**src/rtl/instr_issue.sv**
```systemverilog
// -----------------------------------------------------------------------------
// instr_issue
//   Instruction issue queue in front of the 512-bit vector processor.
//   Buffers {opcode, entry1, entry2} instructions. Instructions whose memory
//   index is out of range are dropped on entry. Legal instructions are issued
//   in order, at most one per cycle. After each mul/sum, issue stalls for GAP
//   cycles so the ALU result in registers 2/3 can settle.
//
// Ports
//   clk, rst_n        clock, async active-low reset
//   flush             synchronous clear of queue and gap counter
//   in_valid/in_ready upstream handshake; in_opcode/in_entry1/in_entry2 payload
//   out_ready         processor can take an instruction this cycle
//   issue_valid       one-cycle strobe; opcode/entry1/entry2 hold the new instr
//   count/empty/full  queue occupancy
//   drop_pulse        one cycle after an illegal instruction is discarded
//   drop_count        saturating (255) count of discarded instructions
// -----------------------------------------------------------------------------
module instr_issue #(
    parameter int DEPTH = 8,
    parameter int GAP   = 2
) (
    input  logic                     clk,
    input  logic                     rst_n,
    input  logic                     flush,
    input  logic                     in_valid,
    output logic                     in_ready,
    input  logic [1:0]               in_opcode,
    input  logic [9:0]               in_entry1,
    input  logic [1:0]               in_entry2,
    input  logic                     out_ready,
    output logic                     issue_valid,
    output logic [1:0]               opcode,
    output logic [9:0]               entry1,
    output logic [1:0]               entry2,
    output logic [$clog2(DEPTH):0]   count,
    output logic                     empty,
    output logic                     full,
    output logic                     drop_pulse,
    output logic [7:0]               drop_count
);

    localparam int PW = $clog2(DEPTH);
    localparam int CW = PW + 1;
    localparam int GW = (GAP > 0) ? $clog2(GAP + 1) : 1;

    typedef struct packed {
        logic [1:0] op;
        logic [9:0] e1;
        logic [1:0] e2;
    } instr_t;

    instr_t          mem [DEPTH];
    instr_t          head;
    logic [PW-1:0]   wr_ptr, rd_ptr;
    logic [CW-1:0]   cnt;
    logic [GW-1:0]   gap_cnt;
    logic            accept, push, drop, pop;

    assign empty    = (cnt == '0);
    assign full     = (cnt == CW'(DEPTH));
    assign count    = cnt;
    // rst_n gates in_ready so nothing is advertised while held in reset
    assign in_ready = !full && !flush && rst_n;

    assign accept = in_valid && in_ready;
    // entry1 > 511 is exactly bit 9 set
    assign drop   = accept &&  in_entry1[9];
    assign push   = accept && !in_entry1[9];
    assign pop    = !empty && out_ready && (gap_cnt == '0) && !flush;
    assign head   = mem[rd_ptr];

    // storage needs no reset: occupancy is tracked by cnt
    always_ff @(posedge clk) begin
        if (push)
            mem[wr_ptr] <= '{op: in_opcode, e1: in_entry1, e2: in_entry2};
    end

    // pointers wrap naturally since DEPTH is a power of two
    always_ff @(posedge clk or negedge rst_n) begin
        if (!rst_n) begin
            wr_ptr <= '0;
            rd_ptr <= '0;
            cnt    <= '0;
        end else if (flush) begin
            wr_ptr <= '0;
            rd_ptr <= '0;
            cnt    <= '0;
        end else begin
            if (push) wr_ptr <= wr_ptr + PW'(1);
            if (pop)  rd_ptr <= rd_ptr + PW'(1);
            case ({push, pop})
                2'b10:   cnt <= cnt + CW'(1);
                2'b01:   cnt <= cnt - CW'(1);
                default: cnt <= cnt;
            endcase
        end
    end

    // mul (10) and sum (11) both have opcode[1] set
    always_ff @(posedge clk or negedge rst_n) begin
        if (!rst_n)
            gap_cnt <= '0;
        else if (flush)
            gap_cnt <= '0;
        else if (pop && head.op[1])
            gap_cnt <= GW'(GAP);
        else if (gap_cnt != '0)
            gap_cnt <= gap_cnt - GW'(1);
    end

    // issue register: fields hold their last value between issues
    always_ff @(posedge clk or negedge rst_n) begin
        if (!rst_n) begin
            issue_valid <= 1'b0;
            opcode      <= '0;
            entry1      <= '0;
            entry2      <= '0;
        end else begin
            issue_valid <= pop;
            if (pop) begin
                opcode <= head.op;
                entry1 <= head.e1;
                entry2 <= head.e2;
            end
        end
    end

    // drop_count survives flush; only reset clears it
    always_ff @(posedge clk or negedge rst_n) begin
        if (!rst_n) begin
            drop_pulse <= 1'b0;
            drop_count <= '0;
        end else begin
            drop_pulse <= drop;
            if (drop && drop_count != 8'hFF)
                drop_count <= drop_count + 8'd1;
        end
    end

endmodule

```
**config.mk**
```make
export PLATFORM = asap7
export DESIGN_NAME = instr_issue
export DESIGN_NICKNAME = d
export VERILOG_FILES = /design/src/rtl/instr_issue.sv
export SDC_FILE = /design/constraint.sdc
export NUM_CORES = 1
export LEC_CHECK = 0
export BUFFER_PORTS_ARGS = -buffer_cell BUFx2_ASAP7_75t_R
export CAP_MARGIN = 20
export CORE_MARGIN = 2.5
export CORE_UTILIZATION = 65
export CORNER = TC
export DETAILED_ROUTE_END_ITERATION = 16
export GPL_TIMING_DRIVEN = 0
export MAX_ROUTING_LAYER = M5
export PLACE_DENSITY_LB_ADDON = 0.15
export SETUP_SLACK_MARGIN = 50.0
export SYNTH_ARGS = -nofsm -noshare
export SYNTH_HDL_FRONTEND = slang
export SYNTH_SLANG_ARGS = --single-unit
```
**constraint.sdc**
```tcl
# times in ps, capacitances in fF
create_clock -name clk -period 580 [get_ports clk]
set_input_delay 29 -clock clk [delete_from_list [all_inputs] [get_ports clk]]
set_output_delay 29 -clock clk [all_outputs]
set_load 2 [all_outputs]
```
==> reports/qor.yml <==
initialDrtViolationCount: 228
synth_warnings: 1
timing.critical_path.from_type: "flip-flop"
rr_worst_depth: 11
hpwl_um: 1560
required_ps: 647
final_max_slew_viol_count: 0
ir_worst_vdd_uv: 2570
cts.htree.levels: 4
wl_m3_um: 1050
portBuffers: 49
power_density_mw_per_mm2: 7570
final_common_cell: "NAND2x1"
syn_area_um2: 101
busiest_layer: "M2"
arrival_ps: 452
fp-row-count: 45
worst_setup_path_end_kind: "flip-flop"
rsz0062_at_grt: "false"
clockBufferDepth: 2
m3_usage_pct: 17.7
r2r_slack_ps: 195
fin_total_pwr_uw: 893
path_clk_slew_ps: 15
fp.coreArea_um2: 151
period_needed_ps: 385
synth.top_cells.by_area: "DFFHQNx1, DFFASRHQNx1, NAND2x1"
cts_resized: 0
grt_pass1_wl_um: 3410
crit_end: "count[2]"
yosys.area.top_type: "DFFHQNx1"
m2_length_um: 774
layout-drive-gt1-share_pct: 37.0
clock_skew_ps: 9.35
m2_usage_pct: 19.4
final_core_util_pct: 78.1
syn_to_final_growth_pct: 16.5
m4_length_um: 262
synthFlopType: "DFFHQNx1"
avgSynthCellArea_um2: 0.134
tns_ps: 0
cap_violations: 0
first_pass_iters: 4
place_congestion: 0.679
drc: 0
worstSkewPairLatency_ps: 88
grt_remaining_overflow: 0
vias: 7066
grt_max_degree: 37
path_max_fanout: 10
leakagePower_uw: 0.113
cts_sinks: 148
synth_cells: 754
ant_nets: 0
setup_slack_ps: 195
die_h_um: 17.5
final_cell_mix: "NAND2x1, BUFx2, DFFHQNx1"
synthArstFlopShare_pct: 24.3
seq_area_frac_synth_pct: 45.8
worstHoldPathType: "input pin to flip-flop"
pre_cts_ws_ps: 199
start_util_pct: 67.0
fin_crit_sh_pct: 66.3
grt_use_m4_pct: 2.64
ys_seq_elements: 148
fmax_mhz: 2600
startpoint: "count[1]"
timing.rr.end: "count[2]"
vias_per_cell: 7.07
cts_tree: "built"
yosysUniqueCellTypes: 35
hold_violations: 0
grt_pass1_vias: 6660
tightest_slew_ps: 158
cts_root_buffer: "BUFx4"
max-slew-margin-rel_pct: 50.5
synth.top_cell.area_share_pct: 32.3
setup_viol: 0
drt-total-wl_um: 2130
status: "finished, final reports clean"
diodes: 0
cts_buffers: 17
rr_startpoint: "count[1]"
fp.dieW_um: 17.5
grtUsageTotal_pct: 11.2
nets: 916
die_area_um2: 305
critical_path_class: "flip-flop to flip-flop"
pin_count: 50
avgRoutedWirePerCell_um: 2.13
[timing repair]
| action | in CTS | in global routing |
|---|---|---|
| setup buffers | 0 | 0 |
| hold buffers | 39 | 0 |
| hold endpoints to repair | 143 | 0 |
[state kept, by name, indices dropped and copies added (netlist names)]
register,cells
mem,112
entry1,10
drop_count,8
count,4
rd_ptr,3
wr_ptr,3
entry2,2
gap_cnt,2
opcode,2
drop_pulse,1
issue_valid,1
[routing by layer]
| metal | share of wire [%] | up-vias |
|---|---|---|
| M1 | - | 2717 |
| M2 | 36 | 3850 |
| M3 | 49 | 452 |
| M4 | 12 | 47 |
| M5 | 1.9 | 0 |
| M6 | 0 | 0 |
| M7 | 0 | - |
[through the flow]
stage                     area (um2)  hold slack (ps)  cells
final                            118             4.39    999
after global routing             118             1.12    999
after CTS                        118             1.14    999
after detailed placement         109             53.5    928
after global placement           109             52.8    928
after floorplan                  103             7.84    789
[worst max-delay path: stages, from the launching register on]
cell and delay (ps):
DFFASRHQNx1 79, AND4x1 43, BUFx6f 21, OR3x1 18, BUFx6f 23, BUFx2 35, NOR2x1 22, FAx1 34
INVx1 19, OR4x1 43, OAI21x1 10, OR3x1 17
[area by class of cell]
type                       instances  area, um2
inverter                          95       4.24
tap                               90       2.62
timing repair buffer              88       6.42
clock buffer                      29       5.98
sequential                       148       46.3
clock inverter                     3      0.190
buffer                            51       5.57
tie                               36       1.57
multi-input combinational        459       45.0
fill                             704       33.0
[kinds of logic (layout without fill, tap and decap cells)]
family                   Yosys count  in the layout  synth area share, %
XOR/XNOR                           8              8                 1.31
flip-flops                       148            148                 45.8
other                              1             36               0.0432
AND/OR/NAND/NOR                  258            258                 23.1
AO/OA/AOI/OAI                    192            192                 19.8
adder cells (fa/ha/maj)            1              1                0.202
buffers and inverters            146            266                 9.70
[synth_stat cells, types with 3 or more instances]
master and count:
OAI21x1 6, OR2x2 3, AND3x1 5, OR5x1 6, OA211x2 53, BUFx6f 14, DFFHQNx1 112, XNOR2x2 4
BUFx4f 4, NAND2x1 129, OA21x2 71, AND2x2 27, BUFx2 24, INVx1 93, BUFx3 6, BUFx12f 3
NOR2x1 48, AND5x1 3, DFFASRHQNx1 36, OAI22x1 3, AO21x1 55, OR4x1 22, OR3x1 9, XNOR2x1 3
[report_power, final]
part | total, uW | leakage [uW] | internal [uW] | switching, uW
sequential | 363 | 0.0300 | 340 | 22.8
combinational | 201 | 0.0736 | 102 | 98.4
clock | 329 | 0.00913 | 214 | 115
total | 893 | 0.113 | 656 | 236
[worst min path at each step]
stage,startpoint,endpoint,slack [ps],depth (start not counted)
floorplan,rst_n,count[0],8,0
global placement,in_entry1[9],drop_pulse,53,2
detailed placement,in_entry1[9],drop_pulse,54,2
CTS,flush,count[3],1,4
global route,flush,count[3],1,4
finish,flush,count[3],4,4
Power figures use the tool's default switching activity.
